==> src/rtl/tc_to_sm_converter_stream_if.sv <==
`default_nettype none
// ============================================================================
// Module   : tc_to_sm_converter_stream_if
// Purpose  : Input/output stream bundle for the two's-complement to
//            sign-magnitude drain converter. Carries the valid/ready input
//            side and the valid/ready output side.
// Revision : 1.0 - initial release
// ============================================================================
interface tc_to_sm_converter_stream_if #(
  parameter int IN_W  = 9,
  parameter int MAG_W = 8
);
  logic             in_valid;
  logic             in_ready;
  logic [IN_W-1:0]  in_data;
  logic             in_last;
  logic             out_valid;
  logic             out_ready;
  logic             out_sign;
  logic [MAG_W-1:0] out_mag;
  logic             out_sat;
  logic             out_last;

  // Producer/consumer side: drives input data and output ready
  modport master (
    output in_valid, in_data, in_last, out_ready,
    input  in_ready, out_valid, out_sign, out_mag, out_sat, out_last
  );

  // Converter side
  modport slave (
    input  in_valid, in_data, in_last, out_ready,
    output in_ready, out_valid, out_sign, out_mag, out_sat, out_last
  );
endinterface
`default_nettype wire

==> src/rtl/tc_to_sm_converter_stream.sv <==
`default_nettype none
// ============================================================================
// Module   : tc_to_sm_converter_stream
// Purpose  : Streaming two's-complement -> sign-magnitude decoder for the
//            systolic array drain. Two-stage pipeline (S1: sign/abs,
//            S2: saturate/register outputs) with full-throughput
//            backpressure and a sticky saturation event counter.
// Revision : 1.0 - initial release
// ============================================================================
module tc_to_sm_converter_stream #(
  parameter int IN_W  = 9,
  parameter int MAG_W = 8,
  parameter int CNT_W = 16
) (
  input  wire logic                 clk,
  input  wire logic                 rst,
  tc_to_sm_converter_stream_if.slave bus,
  input  wire logic                 clr_cnt,
  output logic [CNT_W-1:0]          sat_cnt
);

  localparam logic [IN_W:0]    c_one      = {{IN_W{1'b0}}, 1'b1};
  localparam logic [MAG_W-1:0] c_mag_max  = {MAG_W{1'b1}};
  localparam logic [CNT_W-1:0] c_cnt_max  = {CNT_W{1'b1}};
  localparam logic [CNT_W-1:0] c_cnt_one  = {{(CNT_W-1){1'b0}}, 1'b1};

  // Stage 1 state
  logic             s1_valid_q, s1_valid_d;
  logic             s1_sign_q,  s1_sign_d;
  logic [IN_W:0]    s1_abs_q,   s1_abs_d;
  logic             s1_last_q,  s1_last_d;

  // Stage 2 (output) state
  logic             out_valid_q, out_valid_d;
  logic             out_sign_q,  out_sign_d;
  logic [MAG_W-1:0] out_mag_q,   out_mag_d;
  logic             out_sat_q,   out_sat_d;
  logic             out_last_q,  out_last_d;

  logic [CNT_W-1:0] sat_cnt_q,   sat_cnt_d;

  // Combinational helpers
  logic             s2_en;
  logic             s1_en;
  logic             in_xfer;
  logic             out_xfer;
  logic [IN_W:0]    in_ext;
  logic [IN_W:0]    in_abs;
  logic             s1_sat;

  // Pipeline enables: a stage may load when it is empty or its contents move on
  always_comb begin
    s2_en    = !out_valid_q || bus.out_ready;
    s1_en    = !s1_valid_q || s2_en;
    in_xfer  = bus.in_valid && s1_en;
    out_xfer = out_valid_q && bus.out_ready;
  end

  // Absolute value at IN_W+1 bits so the most negative input negates exactly
  always_comb begin
    in_ext = {bus.in_data[IN_W-1], bus.in_data};
    in_abs = bus.in_data[IN_W-1] ? (~in_ext + c_one) : in_ext;
    // Any set bit at or above MAG_W means the magnitude does not fit
    s1_sat = |s1_abs_q[IN_W:MAG_W];
  end

  // Stage 1 next state: capture sign/abs/last on an accepted input
  always_comb begin
    s1_valid_d = s1_valid_q;
    s1_sign_d  = s1_sign_q;
    s1_abs_d   = s1_abs_q;
    s1_last_d  = s1_last_q;
    if (s1_en) begin
      s1_valid_d = bus.in_valid;
    end
    if (in_xfer) begin
      s1_sign_d = bus.in_data[IN_W-1];
      s1_abs_d  = in_abs;
      s1_last_d = bus.in_last;
    end
  end

  // Stage 2 next state: outputs change only when a valid S1 element advances
  always_comb begin
    out_valid_d = out_valid_q;
    out_sign_d  = out_sign_q;
    out_mag_d   = out_mag_q;
    out_sat_d   = out_sat_q;
    out_last_d  = out_last_q;
    if (s2_en) begin
      out_valid_d = s1_valid_q;
      if (s1_valid_q) begin
        out_sign_d = s1_sign_q;
        out_mag_d  = s1_sat ? c_mag_max : s1_abs_q[MAG_W-1:0];
        out_sat_d  = s1_sat;
        out_last_d = s1_last_q;
      end
    end
  end

  // Saturation counter: clear wins, otherwise count saturated output transfers
  always_comb begin
    sat_cnt_d = sat_cnt_q;
    if (clr_cnt) begin
      sat_cnt_d = '0;
    end else if (out_xfer && out_sat_q && (sat_cnt_q != c_cnt_max)) begin
      sat_cnt_d = sat_cnt_q + c_cnt_one;
    end
  end

  // State registers with synchronous reset discarding any in-flight elements
  always_ff @(posedge clk) begin
    if (rst) begin
      s1_valid_q  <= 1'b0;
      s1_sign_q   <= 1'b0;
      s1_abs_q    <= '0;
      s1_last_q   <= 1'b0;
      out_valid_q <= 1'b0;
      out_sign_q  <= 1'b0;
      out_mag_q   <= '0;
      out_sat_q   <= 1'b0;
      out_last_q  <= 1'b0;
      sat_cnt_q   <= '0;
    end else begin
      s1_valid_q  <= s1_valid_d;
      s1_sign_q   <= s1_sign_d;
      s1_abs_q    <= s1_abs_d;
      s1_last_q   <= s1_last_d;
      out_valid_q <= out_valid_d;
      out_sign_q  <= out_sign_d;
      out_mag_q   <= out_mag_d;
      out_sat_q   <= out_sat_d;
      out_last_q  <= out_last_d;
      sat_cnt_q   <= sat_cnt_d;
    end
  end

  assign bus.in_ready  = s1_en;
  assign bus.out_valid = out_valid_q;
  assign bus.out_sign  = out_sign_q;
  assign bus.out_mag   = out_mag_q;
  assign bus.out_sat   = out_sat_q;
  assign bus.out_last  = out_last_q;
  assign sat_cnt       = sat_cnt_q;

endmodule
`default_nettype wire

==> src/flat_wrapper.sv <==
// flat-port wrapper written by rule: the top's interface ports become plain ports
module tc_to_sm_converter_stream_flat 
#(
  parameter int IN_W  = 9,
  parameter int MAG_W = 8,
  parameter int CNT_W = 16
)
  (clk, rst, clr_cnt, sat_cnt, bus_in_valid, bus_in_data, bus_in_last, bus_out_ready, bus_in_ready, bus_out_valid, bus_out_sign, bus_out_mag, bus_out_sat, bus_out_last);
  tc_to_sm_converter_stream_if #(.IN_W(IN_W), .MAG_W(MAG_W)) bus_i ();
  input  wire logic clk;
  input  wire logic rst;
  input  wire logic clr_cnt;
  output logic [CNT_W-1:0] sat_cnt;
  input wire logic [$bits(bus_i.in_valid)-1:0] bus_in_valid;
  input wire logic [$bits(bus_i.in_data)-1:0] bus_in_data;
  input wire logic [$bits(bus_i.in_last)-1:0] bus_in_last;
  input wire logic [$bits(bus_i.out_ready)-1:0] bus_out_ready;
  output wire logic [$bits(bus_i.in_ready)-1:0] bus_in_ready;
  output wire logic [$bits(bus_i.out_valid)-1:0] bus_out_valid;
  output wire logic [$bits(bus_i.out_sign)-1:0] bus_out_sign;
  output wire logic [$bits(bus_i.out_mag)-1:0] bus_out_mag;
  output wire logic [$bits(bus_i.out_sat)-1:0] bus_out_sat;
  output wire logic [$bits(bus_i.out_last)-1:0] bus_out_last;
  assign bus_i.in_valid = bus_in_valid;
  assign bus_i.in_data = bus_in_data;
  assign bus_i.in_last = bus_in_last;
  assign bus_i.out_ready = bus_out_ready;
  assign bus_in_ready = bus_i.in_ready;
  assign bus_out_valid = bus_i.out_valid;
  assign bus_out_sign = bus_i.out_sign;
  assign bus_out_mag = bus_i.out_mag;
  assign bus_out_sat = bus_i.out_sat;
  assign bus_out_last = bus_i.out_last;
  tc_to_sm_converter_stream #(.IN_W(IN_W), .MAG_W(MAG_W), .CNT_W(CNT_W)) u_core (.clk(clk), .rst(rst), .bus(bus_i), .clr_cnt(clr_cnt), .sat_cnt(sat_cnt));
endmodule
==> config.mk <==
export PLATFORM = asap7
export DESIGN_NAME = tc_to_sm_converter_stream_flat
export DESIGN_NICKNAME = d
export VERILOG_FILES = /design/src/rtl/tc_to_sm_converter_stream_if.sv /design/src/rtl/tc_to_sm_converter_stream.sv /design/src/flat_wrapper.sv
export SDC_FILE = /design/constraint.sdc
export NUM_CORES = 1
export LEC_CHECK = 0
export BUFFER_PORTS_ARGS = -buffer_cell BUFx4_ASAP7_75t_R
export CELL_PAD_IN_SITES_DETAIL_PLACEMENT = 1
export CELL_PAD_IN_SITES_GLOBAL_PLACEMENT = 2
export CORE_ASPECT_RATIO = 0.8
export CORE_MARGIN = 2
export CORE_UTILIZATION = 40
export CORNER = WC
export CTS_BUF_LIST = BUFx2_ASAP7_75t_R BUFx4_ASAP7_75t_R BUFx8_ASAP7_75t_R
export CTS_CLUSTER_DIAMETER = 25
export DETAILED_ROUTE_END_ITERATION = 6
export GPL_TIMING_DRIVEN = 0
export PLACE_DENSITY_LB_ADDON = 0.1
export SYNTH_ARGS = -nofsm -noshare
export SYNTH_HDL_FRONTEND = slang
export SYNTH_SLANG_ARGS = --single-unit
==> constraint.sdc <==
# times in ps, capacitances in fF
create_clock -name clk -period 1140 [get_ports clk]
set_input_delay 57 -clock clk [delete_from_list [all_inputs] [get_ports clk]]
set_output_delay 57 -clock clk [all_outputs]
set_load 2 [all_outputs]
Word-level counts from Yosys, hierarchy flattened:

Index checks and enable logic that the tools add are counted.
W data, S select, Z words.

* mux-type cells: 2
* equality and inequality tests: 1
* reduce and logical (&&, ||, !) cells: 11
* $add $sub $neg: 2
* bitwise gates (word level): 1

Operators with widths (count)
* $add A16 B1 Y16 const B: 1
* $ne A16 B16 Y1 const B: 1
* $add A10 B1 Y10 const B: 1
* $mux W10: 1
* $not A10 Y10: 1
* $mux W8: 1
* $logic_and A1 B1 Y1: 4
* $reduce_or A2 Y1: 2
* $logic_not A1 Y1: 2
* $logic_or A1 B1 Y1: 2
* $reduce_and A2 Y1: 1

* word-level logic and storage cells: 27
* register bits: 41
* output and inout port bits: 29

Longest topological paths before layout:

Gate-level depths: netlist of the first run.

* depth in word-level cells: 4
* depth in mapped cells: 8
* gate-level depth less buffers: 4

Worst setup path after synthesis of the first run:

No wires, ideal clock.

* path kind: register -> register
* from: register u_core.sat_cnt_q[1] (netlist: u_core.sat_cnt[1])
* to: register u_core.sat_cnt_q[13] (netlist: u_core.sat_cnt[13])
* arrival time: 420.6 ps
* slack: 711.5 ps
* data required time: 1132.1 ps
* cell stages (with the launch flop): 6
* cell sequence: DFFHQNx1 > OR4x2 > OR4x1 > OR5x1 > OA211x2 > BUFx6f

* cells in the longest elaborated chain, start to end: 2
* elaborated cells between the ends (all ways): 3

RTL lines
* start: declaration: line tc_to_sm_converter_stream.sv:40 `logic [CNT_W-1:0] sat_cnt_q, sat_cnt_d;`
* start signal: assignment: line tc_to_sm_converter_stream.sv:134 `sat_cnt_q <= sat_cnt_d;`
* branches (longest 2 deep; another with $add A16 B1 Y16)

Several ways; the timed one is not identified.
A chain may end at the register's enable or synchronous reset.

Worst setup path after layout of the first run:

Same ends and word-level chain as after synthesis.

==> results of run 1 <==
final timing paths:
path | start | to
worst max register to register | u_core.sat_cnt[1] | u_core.sat_cnt[13]
worst max-delay path | u_core.sat_cnt[1] | u_core.sat_cnt[13]
worst min register to register | u_core.bus.out_mag[0] | u_core.bus.out_mag[0]
worst min-delay path | bus_in_valid | u_core.s1_valid_q
power groups by stage:
stage           logic [W]  registers [W]  clock network (W)
3_5_place_dp    0.0000108      0.0000367                  0
2_1_floorplan  0.00000747      0.0000365                  0
3_3_place_gp    0.0000107      0.0000367                  0
4_1_cts         0.0000108      0.0000354          0.0000173
6_report        0.0000107      0.0000353          0.0000169
5_1_grt         0.0000113      0.0000355          0.0000184
worst max-delay path, stage by stage, from the launching register on:
cell	delay (ps)
DFFHQNx1	109
OR4x2	95
OR4x1	85
OR5x1	82
OA211x2	61
BUFx6f	27
placed cells by master, fill, tap and decap left out, drive strengths merged:
cell type,n
OR2,4
AND4,3
AO31,2
OR3,8
OAI21,1
XNOR2,3
OA21,9
AOI211,11
DFFHQN,40
OA31,2
INV,39
AND2,1
AND5,2
BUF,78
XOR2,4
OR5,7
OA211,16
OR4,10
NOR3,4
AND3,17
AO21,3
AO32,1
NAND2,18
AOI21,3
NOR2,7
AOI221,1
layer usage:
| layer | vias up | global-route usage (%) | routed length [um] |
|---|---|---|---|
| M4 | 24 | 2.80 | 75 |
| M2 | 1237 | 13.5 | 326 |
| M5 | 0 | 1.41 | 22 |
| M1 | 928 | - | - |
| M7 | - | 0 | 0 |
| M3 | 110 | 7.90 | 260 |
| M6 | 0 | 0 | 0 |
stage by stage:
| stage | worst slack [ps] | instance area [um2] | hold WS, ps |
|---|---|---|---|
| CTS | 685 | 37.9 | 9.13 |
| floorplan | 712 | 31.3 | 64.5 |
| global placement | 688 | 37.2 | 85.7 |
| global route | 675 | 37.9 | 5.86 |
| detailed placement | 690 | 37.2 | 85.8 |
| finish | 685 | 37.9 | 11.9 |
area by class of cell:
| type | instances | area, um2 |
|---|---|---|
| clock inverters | 2 | 0.117 |
| fillers | 517 | 36.4 |
| multi-input cells | 137 | 15.7 |
| clock buffers | 6 | 0.539 |
| repair buffers | 42 | 4.29 |
| plain buffers | 30 | 2.33 |
| flip-flops and latches | 40 | 11.7 |
| well taps | 56 | 1.63 |
| inverters | 37 | 1.62 |
state kept, by name (all words and copies together), names as in the netlist:
name                  flops
u_core.bus.out_sat        1
u_core.sat_cnt           16
u_core.bus.out_valid      1
u_core.s1_valid_q         1
u_core.s1_abs_q           9
u_core.s1_last_q          1
u_core.bus.out_mag        8
u_core.bus.out_last       1
u_core.bus.out_sign       1
u_core.s1_sign_q          1
logic make-up (layout without fill, tap and decap cells):
kind of cell / after synthesis / after routing / synth area share, %
AND/OR/NAND/NOR: 81 / 81 / 25.3
buffers and inverters: 67 / 117 / 12.6
AO/OA/AOI/OAI: 49 / 49 / 21.3
flip-flops: 40 / 40 / 37.2
XOR/XNOR: 7 / 7 / 3.58
==> impl_results.md, run 1 <==
- Die footprint: 166 um2
- CP Max Fanout: 8
- CP Capture Type: register
- Seq cells post-synth: 40
- Die H: 11.9 um
- Postcts setup bufs: 0
- IO Pins: 44
- Register area share after synthesis: 37.2%
- Final Hold Viols: 0
- PortBufs: 42
- Outcome: complete, no violations
- Via density: 6.57
- FP Rows: 28
- Setup violators final: 0
- Share of cells above drive strength 1: 42.5%
- Clock power frac: 26.9%
- First-pass GRT wire length: 1100 um
- Pin count of the biggest net entering global routing: 13
- Relative slew slack: 65.0%
- Crit start category: register
- Post-Layout Cell Count: 350
- Setup CP Type: reg2reg
- Initial DRC count: 46
- Clock Skew: 8.61 ps
- Fmax: 2200 MHz
- Final period util: 39.9%
- FF-to-FF setup slack: 685 ps
- Starting Density: 42.2%
- Synth top area share: 37.2%
- Avg Inst Size Synth: 0.128 um2
- Antenna-violating nets left: 0
- Most frequent cells after synthesis: DFFHQNx1 (40), INVx1 (37), BUFx2 (28)
- First-pass DRT Iterations: 4
- Total Wirelength: 685 um
- CP required: 1225 ps
- H-tree depth: 2
- Clk root buf: BUFx2
- # nets final: 308
- Antenna diodes: 0
- Worst Reg-to-Reg Cells: 5
- PD cells: 1660 nW/um2
- Area contributors post-synth: DFFHQNx1 (37%), BUFx2 (6.5%), AOI211x1 (6.1%), OA211x2 (6.0%), INVx1 (5.2%)
- Slew Viols, Final: 0
- Global route overflow: 0
- Tot Pwr: 0.0000629 W
- HP Class: in2reg
- Clk slew on worst S/H paths: 59 ps
- Routability cong.: 0.560
- Yosys Warn Count: 1
- CTS Sinks: 40
- Vias in the first global route: 2079
- Hold buffers post-CTS: 0
- Syn_nets: 259
- Dpl hpwl: 556 um
- Power Internal: 0.0000462 W
- Hold Path Stages: 3
- Synth unique cells: 29
- Cell taking the most area after synthesis: DFFHQNx1
- CTS buffer count: 5
- Unrepaired setup endpoints after global routing: no
- Switch Pwr: 0.0000162 W
- Data arrival time of the worst path: 540 ps
- CTS tree: done
- Routed via count: 2299
- Peak supply drop: 598 uV
- Layout Utilization: 51.0%
- Post-CTS Resized: 0
- Gr usage total: 5.20%
- Layout overhead on the synthesized area: 21.0%
- Die width: 13.9 um
- Most frequent cell after synthesis: DFFHQNx1
- Slew at the pin closest to its max-slew limit: 112 ps
- Clock tree buffer depth: 2
- Seq pwr share: 56.2%
- Drt drc: 0
- Area of the core: 74.3 um2
- Post-synth ARST share: 0%
- Switch share: 25.8%
- Main synth FF type: DFFHQNx1
- WL/cell: 1.96 um
- Static Leak: 493 nW
- Post-synthesis cell area: 31.3 um2
- Clk Latency, worst-skew pair: 81 ps
- Max_cap viols: 0
- DP Cell Count: 342
- Post-route minimum period: 455 ps
- Combinational share of power: 17.0%
- Setup_tns: 0 ps
- Cells after Synth: 244
No activity file was read; power rests on OpenSTA's default activity.
==> run 2, diff against run 1 <==
--- a/config.mk
+++ b/config.mk
@@ -5,12 +5,13 @@
 export SDC_FILE = /design/constraint.sdc
 export NUM_CORES = 1
 export LEC_CHECK = 0
+export ABC_AREA = 1
 export BUFFER_PORTS_ARGS = -buffer_cell BUFx4_ASAP7_75t_R
 export CELL_PAD_IN_SITES_DETAIL_PLACEMENT = 1
 export CELL_PAD_IN_SITES_GLOBAL_PLACEMENT = 2
 export CORE_ASPECT_RATIO = 0.8
 export CORE_MARGIN = 2
-export CORE_UTILIZATION = 40
+export CORE_UTILIZATION = 34
 export CORNER = WC
 export CTS_BUF_LIST = BUFx2_ASAP7_75t_R BUFx4_ASAP7_75t_R BUFx8_ASAP7_75t_R
 export CTS_CLUSTER_DIAMETER = 25
==> constraint.sdc (replaced) <==
# times in ps, capacitances in fF
create_clock -name clk -period 390 [get_ports clk]
set_input_delay 19.5 -clock clk [delete_from_list [all_inputs] [get_ports clk]]
set_output_delay 19.5 -clock clk [all_outputs]
set_load 2 [all_outputs]
==> run 2 against run 1 <==
Compared with the run above: setup slack got worse by 670 ps; critical path type unchanged; count of clock-buffer cells in the layout fell by 1; clock skew down 2.6 ps; area after synthesis up 9.7%; synthesized cell count increased by 11%; sequential share of layout area fell by 4.1 points; critical endpoint is now u_core.sat_cnt[4]; critical path depth increased by 2; combinational power rose to 2.9 times the previous value.
==> impl_results.md, run 2 <==
- Largest family of logic cells by synthesized area: compound AO/OA/AOI/OAI gates
- Drt drc: 0 (unchanged)
- Initial DRC count: 12 (-74%)
- DP Cell Count: 379 (+11%)
- Slew Viols, Final: 0 (unchanged)
- Most frequent cell after synthesis: INVx1
- Clock tree buffer depth: 2 (unchanged)
- Post-Layout Cell Count: 414 (+18%)
- PD cells: 4320 nW/um2 (+160%)
- Slew at the pin closest to its max-slew limit: 183 ps (+71.0 ps)
- Outcome: complete, no violations
- Total Wirelength: 765 um (+12%)
- RR Startpoint: u_core.sat_cnt[9]
- Hold Path Stages: 4 (+1)
- FP Rows: 32 (+14%)
- Routability cong.: 0.541 (-3.4%)
- Clock Skew: 6.06 ps (-2.56 ps)
- Hold path start: bus_in_data[4]
- Register area share after synthesis: 34.0% (-3.3 points)
- Area contributors post-synth: DFFHQNx1 (34%), AOI21x1 (10%), NOR2x1 (8.4%), INVx1 (6.4%), OAI21x1 (5.4%)
- Setup ws final: 15.0 ps (-670 ps)
- Clk Latency, worst-skew pair: 83 ps (+2 ps)
- Adder-cell share of the synthesized area: 0% (unchanged)
- Avg Inst Size Synth: 0.126 um2 (-1.6%)
- Relative slew slack: 42.8% (-22 points)
- # nets final: 364 (+18%)
- Post-synth ARST share: 0% (unchanged)
- Static Leak: 540 nW (+9.7%)
- Largest register FFs: 16 (unchanged)
- Wl on M2: 370 um (+13%)
- CTS Sinks: 40 (unchanged)
- Post-synthesis cell area: 34.4 um2 (+9.7%)
- CTS tree: done
- Die footprint: 198 um2 (+20%)
- Yosys Warn Count: 1 (unchanged)
- Data arrival time of the worst path: 438 ps (-102 ps)
- DR WL M3: 315 um (+21%)
- H-tree depth: 2 (unchanged)
- Area used by multi-input combinational logic: 20.2 um2 (+29%)
- XOR/XNOR Fraction of Synth Area: 3.74% (+0.15 points)
- Antenna diodes: 0 (unchanged)
- Clk root buf: BUFx4
- Pin count of the biggest net entering global routing: 14 (+1)
- Synth unique cells: 23 (-21%)
- Routed via count: 2442 (+6.2%)
- Crit start category: register
- Dpl hpwl: 593 um (+6.6%)
- CP Capture Type: register
- Layout overhead on the synthesized area: 27.1%
- Die H: 13.0 um (+9.0%)
- Share of cells above drive strength 1: 35.4% (-7.1 points)
- Commonest non-fill, non-tap cell in the layout: INVx1
- Synth top area share: 34.0% (-3.3 points)
- Final Hold Viols: 0 (unchanged)
- CP required: 453 ps (-772 ps)
- IO Pins: 44 (unchanged)
- Main synth FF type: DFFHQNx1
- CP Max Fanout: 5 (-3)
- Setup violators final: 0 (unchanged)
- Vias in the first global route: 2397 (+15%)
- Cells after Synth: 272 (+11%)
- Area share of and/or/nand/nor cells after synthesis: 27.1% (+1.8 points)
- HP Class: in2reg
- Fillers: 628 (+21%)
- Most frequent cells after synthesis: INVx1 (50), DFFHQNx1 (40), NOR2x1 (33)
- Antenna-violating nets left: 0 (unchanged)
- Worst Reg-to-Reg Cells: 7 (+2)
- Post-route minimum period: 375 ps (-79.9 ps)
- Gr usage total: 4.89% (-0.31 points)
- Fmax: 2670 MHz (+21%)
- Syn_nets: 287 (+11%)
- First-pass DRT Iterations: 2 (-2)
- Area of the core: 96.6 um2 (+30%)
- Max_cap viols: 0 (unchanged)
- Setup WS pre-CTS: -21.4 ps (-711 ps)
- Cell taking the most area after synthesis: DFFHQNx1
- WL/cell: 1.85 um (-5.6%)
- WHS: 7.27 ps (-4.60 ps)
- Die width: 15.2 um (+9.7%)
- Post-synthesis compound-gate area fraction: 27.3% (+6.1 points)
- FF-to-FF setup slack: 15 ps (-670 ps)
- Storage element area: 11.7 um2 (unchanged)
- PortBufs: 43 (+2.4%)
- Seq cells post-synth: 40 (unchanged)
- CTS buffer count: 5 (unchanged)
- First-pass GRT wire length: 1220 um (+11%)
- Peak supply drop: 2490 uV (+320%)
- DR WL M4: 54 um (-28%)
- Starting Density: 35.6% (-6.6 points)
- Hold endpoint: u_core.s1_abs_q[4]
- Clk slew on worst S/H paths: 37 ps (-22 ps)
- Via density: 5.90 (-10%)
- Most frequent cells in the layout: INVx1 (50), BUFx4 (48), DFFHQNx1 (40), NOR2x1 (30), AOI21x1 (30)
- Global route overflow: 0 (unchanged)
- R2R Path End: u_core.sat_cnt[4]
- Setup CP Type: reg2reg
- Final period util: 96.2% (+56 points)
==> run 2: cell count changes in the layout (fill, tap and decap cells not counted), sizes merged, moves of 13 or more <==
cell / delta
NOR2: +31
AOI21: +27
AO21: +13
OA211: -16
OAI21: +15
AND3: -15
INV: +15
==> run 2: worst max path at each step <==
stage	from	to	slack, ps	depth (start not counted)
final	u_core.sat_cnt[9]	u_core.sat_cnt[4]	15	7
after global routing	u_core.sat_cnt[9]	u_core.sat_cnt[4]	-0.2	7
after CTS	u_core.sat_cnt[1]	u_core.sat_cnt[4]	2	7
after detailed placement	u_core.sat_cnt[0]	u_core.sat_cnt[13]	-21	7
after global placement	u_core.sat_cnt[0]	u_core.sat_cnt[13]	-19	7
after floorplan	u_core.sat_cnt[0]	u_core.sat_cnt[13]	25	7
==> run 2: routing by layer <==
metal / share of wire, % / GRT usage [%] / vias to the layer above
M2: 48 / 12.2 / 1320
M6: 0 / 0 / 0
M4: 7.1 / 2.38 / 27
M3: 41 / 8.15 / 64
M1: - / - / 1031
M5: 3.1 / 1.26 / 0
M7: 0 / 0 / -
==> run 2: final cells by class <==
type	count	share of cell area (%)
inverters	51	5.34
clock inverters	3	0.501
repair buffers	70	14.9
multi-input cells	176	46.3
clock buffers	5	1.17
flip-flops and latches	40	26.7
well taps	64	4.27
plain buffers	5	0.868
==> run 2: kinds of logic (layout without fill, tap and decap cells) <==
family                    Yosys count  in the layout
buffers and inverters              56            134
DFF                                40             40
xor gates and xnor gates            8              8
AOI/OAI and AO/OA                  79             79
and+or+nand+nor                    89             89
==> run 2: critical path, stage by stage, from the launching register on <==
cell and delay [ps]:
DFFHQNx1 96, NOR2x1 41, NAND2x1 51, NOR2x2 35
NAND2x2 46, BUFx3 47, AOI21x1 18, NOR2x1 21
==> run 2: per-stage QoR <==
step                      TNS (ps)  utilization [%]  area, um2  power [W]
after floorplan                  0                -       34.4   0.000126
after global placement       -62.3             42.0       40.6   0.000136
after detailed placement      -101             42.0       40.6   0.000137
after CTS                        0             44.3       42.8   0.000191
after global routing        -0.183             45.2       43.7   0.000196
final                            0             45.2       43.7   0.000189
==> run 2: repair_timing <==
action	4_1_cts	5_1_grt
resized for setup	3	2
setup buffers	6	9
endpoints found under the setup margin	12	7
hold endpoints to repair	8	1
hold buffers	11	1
pin swaps	3	2
==> run 2: where the power goes <==
part | leakage (nW) | switching, W | internal, W
registers | 107 | 0.00000289 | 0.000100
logic | 422 | 0.0000153 | 0.0000152
clock network | 11.4 | 0.0000340 | 0.0000207
==> run 3, diff against run 2 <==
--- a/config.mk
+++ b/config.mk
@@ -10,12 +10,13 @@
 export CELL_PAD_IN_SITES_DETAIL_PLACEMENT = 1
 export CELL_PAD_IN_SITES_GLOBAL_PLACEMENT = 2
 export CORE_ASPECT_RATIO = 0.8
-export CORE_MARGIN = 2
+export CORE_MARGIN = 3
 export CORE_UTILIZATION = 34
 export CORNER = WC
 export CTS_BUF_LIST = BUFx2_ASAP7_75t_R BUFx4_ASAP7_75t_R BUFx8_ASAP7_75t_R
 export CTS_CLUSTER_DIAMETER = 25
 export DETAILED_ROUTE_END_ITERATION = 6
+export GPL_ROUTABILITY_DRIVEN = 1
 export GPL_TIMING_DRIVEN = 0
 export PLACE_DENSITY_LB_ADDON = 0.1
 export SYNTH_ARGS = -nofsm -noshare
==> run 3 against run 2 <==
Compared with the run above: sequential power hardly changed; register-to-register slack better by 3 ps; utilization is 0.36 points lower; first-iteration DRC count grew to 4.2 times the previous value; cell area is 0.80% lower; largest cell class unchanged.
==> impl_results.md, run 3 (synthesis results as in run 2) <==
- Clock tree buffer depth: 2 (unchanged)
- H-tree depth: 2 (unchanged)
- CP Launch Point: u_core.sat_cnt[0]
- Slew at the pin closest to its max-slew limit: 179 ps (-4.33 ps)
- Routed via count: 2461 (+0.78%)
- Starting Density: 35.6% (unchanged)
- Die footprint: 258 um2 (+31%)
- RR Startpoint: u_core.sat_cnt[0]
- Tot Pwr: 0.000192 W (+2.0%)
- Initial DRC count: 50 (+38)
- Die H: 15.0 um (+15%)
- Storage element area: 11.7 um2 (unchanged)
- Cell family with most CP delay: simple AND/OR/NAND/NOR gates
- Critical path cell sequence: NOR2x2 > NAND2x2 > NOR2x2 > NAND2x2 > BUFx2 > NAND3x1 > AOI21x1
- Final Hold Viols: 0 (unchanged)
- Peak supply drop: 2970 uV (+19%)
- Layout Utilization: 44.9% (-0.36 points)
- Outcome: complete, no violations
- Vias in the first global route: 2364 (-1.4%)
- Antenna-violating nets left: 0 (unchanged)
- PD cells: 4440 nW/um2 (+2.8%)
- Largest register FFs: 16 (unchanged)
- Fmax: 2690 MHz (+0.81%)
- FP Rows: 32 (unchanged)
- # nets final: 360 (-1.1%)
- R2R Path End: u_core.sat_cnt[15]
- Worst path bufs/invs: 1 (unchanged)
- WL/cell: 1.97 um (+6.4%)
- First-pass GRT wire length: 1260 um (+3.0%)
- CP Capture Point: u_core.sat_cnt[15]
- CTS tree: done
- Clk root buf: BUFx4
- Area of the core: 96.6 um2 (unchanged)
- Antenna diodes: 0 (unchanged)
- Setup CP Type: reg2reg
- CP max stage delay: 109 ps (+13 ps)
- Setup ws final: 18.0 ps (+3.01 ps)
- IO Pins: 44 (unchanged)
- Dpl hpwl: 634 um (+6.9%)
- FF-to-FF setup slack: 18 ps (+3 ps)
- CP Capture Type: register
- Clk Latency, worst-skew pair: 85 ps (+2 ps)
- Max_cap viols: 0 (unchanged)
- Routability cong.: 0.546 (+0.91%)
- WHS: 5.84 ps (-1.43 ps)
- Total Wirelength: 806 um (+5.4%)
- Pin count of the biggest net entering global routing: 15 (+1)
- Gr usage total: 3.84% (-1.0 points)
- HP Class: in2reg
- Slowest stage cell on the critical path: DFFHQNx1
- Worst Reg-to-Reg Cells: 7 (unchanged)
- First-pass DRT Iterations: 3 (+1)
- Fillers: 665 (+5.9%)
- WP depth: 7 (unchanged)
- CTS buffer count: 5 (unchanged)
- Global route overflow: 0 (unchanged)
- Slew Viols, Final: 0 (unchanged)
- Data arrival time of the worst path: 432 ps (-6 ps)
- Final period util: 95.4% (-0.77 points)
- Crit start category: register
- Via density: 6.00 (+1.8%)
- Drt drc: 0 (unchanged)
- PortBufs: 43 (unchanged)
- Clk slew on worst S/H paths: 40 ps (+3 ps)
- Most frequent cells in the layout: INVx1 (49), BUFx4 (48), DFFHQNx1 (40), NOR2x1 (32), AOI21x1 (30)
- Unrepaired setup endpoints after global routing: yes
- Static Leak: 535 nW (-0.92%)
- Share of cells above drive strength 1: 34.1% (-1.3 points)
- CP Max Fanout: 5 (unchanged)
- Relative slew slack: 44.1% (+1.4 points)
- Post-route minimum period: 372 ps (-3.01 ps)
- Die width: 17.2 um (+13%)
- Setup violators final: 0 (unchanged)
- CTS Sinks: 40 (unchanged)
- Area used by multi-input combinational logic: 20.0 um2 (-0.87%)
- Commonest non-fill, non-tap cell in the layout: INVx1
- Layout overhead on the synthesized area: 26.1%
- CP required: 450 ps (-3 ps)
- Setup WS pre-CTS: -20.2 ps (+1.23 ps)
- Clock Skew: 7.54 ps (+1.48 ps)
==> run 3: cell types whose count changed in the layout (fill, tap and decap cells not counted) <==
cell     change
BUFx6f       +1
NOR2x1       +2
BUFx3        -2
NAND2x1      +1
INVx2        +1
INVx1        -1
INVx3        -2
NOR2x2       -2
INVx5        +2
BUFx2        -3
NAND2x2      -1
==> run 3: how the worst min path moves through the flow <==
stage | to | cells after the start | slack (ps) | from
2_1_floorplan | u_core.s1_abs_q[4] | 2 | 32 | bus_in_data[4]
3_3_place_gp | u_core.s1_last_q | 2 | 74 | bus_in_last
3_5_place_dp | u_core.s1_last_q | 2 | 74 | bus_in_last
4_1_cts | u_core.s1_last_q | 3 | 0.5 | bus_in_last
5_1_grt | u_core.s1_abs_q[4] | 4 | 3 | bus_in_data[4]
6_report | u_core.s1_abs_q[4] | 4 | 6 | bus_in_data[4]
==> run 3: metal layers <==
metal  GRT usage [%]  vias to the layer above  wire (um)
M2              9.66                     1332        388
M5              1.38                        0         34
M7                 0                        -          0
M4              2.11                       28         66
M1                 -                     1023          -
M6                 0                        0          0
M3              5.79                       78        316
==> run 3: repair_timing <==
action,4_1_cts,5_1_grt
endpoints found under the hold margin,8,1
pin swaps,2,1
hold buffers,11,1
gates resized for setup,0,3
setup buffers,3,8
setup endpoints to repair,12,17
==> run 3: worst min-delay path, cell delays in order <==
cell and delay (ps):
BUFx2 19, BUFx4 34, OR3x1 26, AOI21x1 14
==> run 3: area by class of cell <==
type	count	share of cell area, %
Timing Repair Buffer	66	14.4
Multi-Input combinational cell	176	46.2
Inverter	51	5.42
Buffer	5	0.909
Sequential cell	40	26.9
Clock buffer	5	1.18
Clock inverter	3	0.640
Tap cell	64	4.31
==> run 3: metrics by stage <==
stage	instances	cell area (um2)	setup TNS [ps]
final	410	43.3	0
after global routing	410	43.3	-1.12
after CTS	401	42.6	0
after detailed placement	379	40.6	-88.3
after global placement	379	40.6	-64.0
after floorplan	272	34.4	0
==> run 3: where the power goes <==
part           switching [W]  internal (W)  total (W)
sequential        0.00000286      0.000100   0.000103
combinational      0.0000155     0.0000152  0.0000311
clock              0.0000366     0.0000217  0.0000583
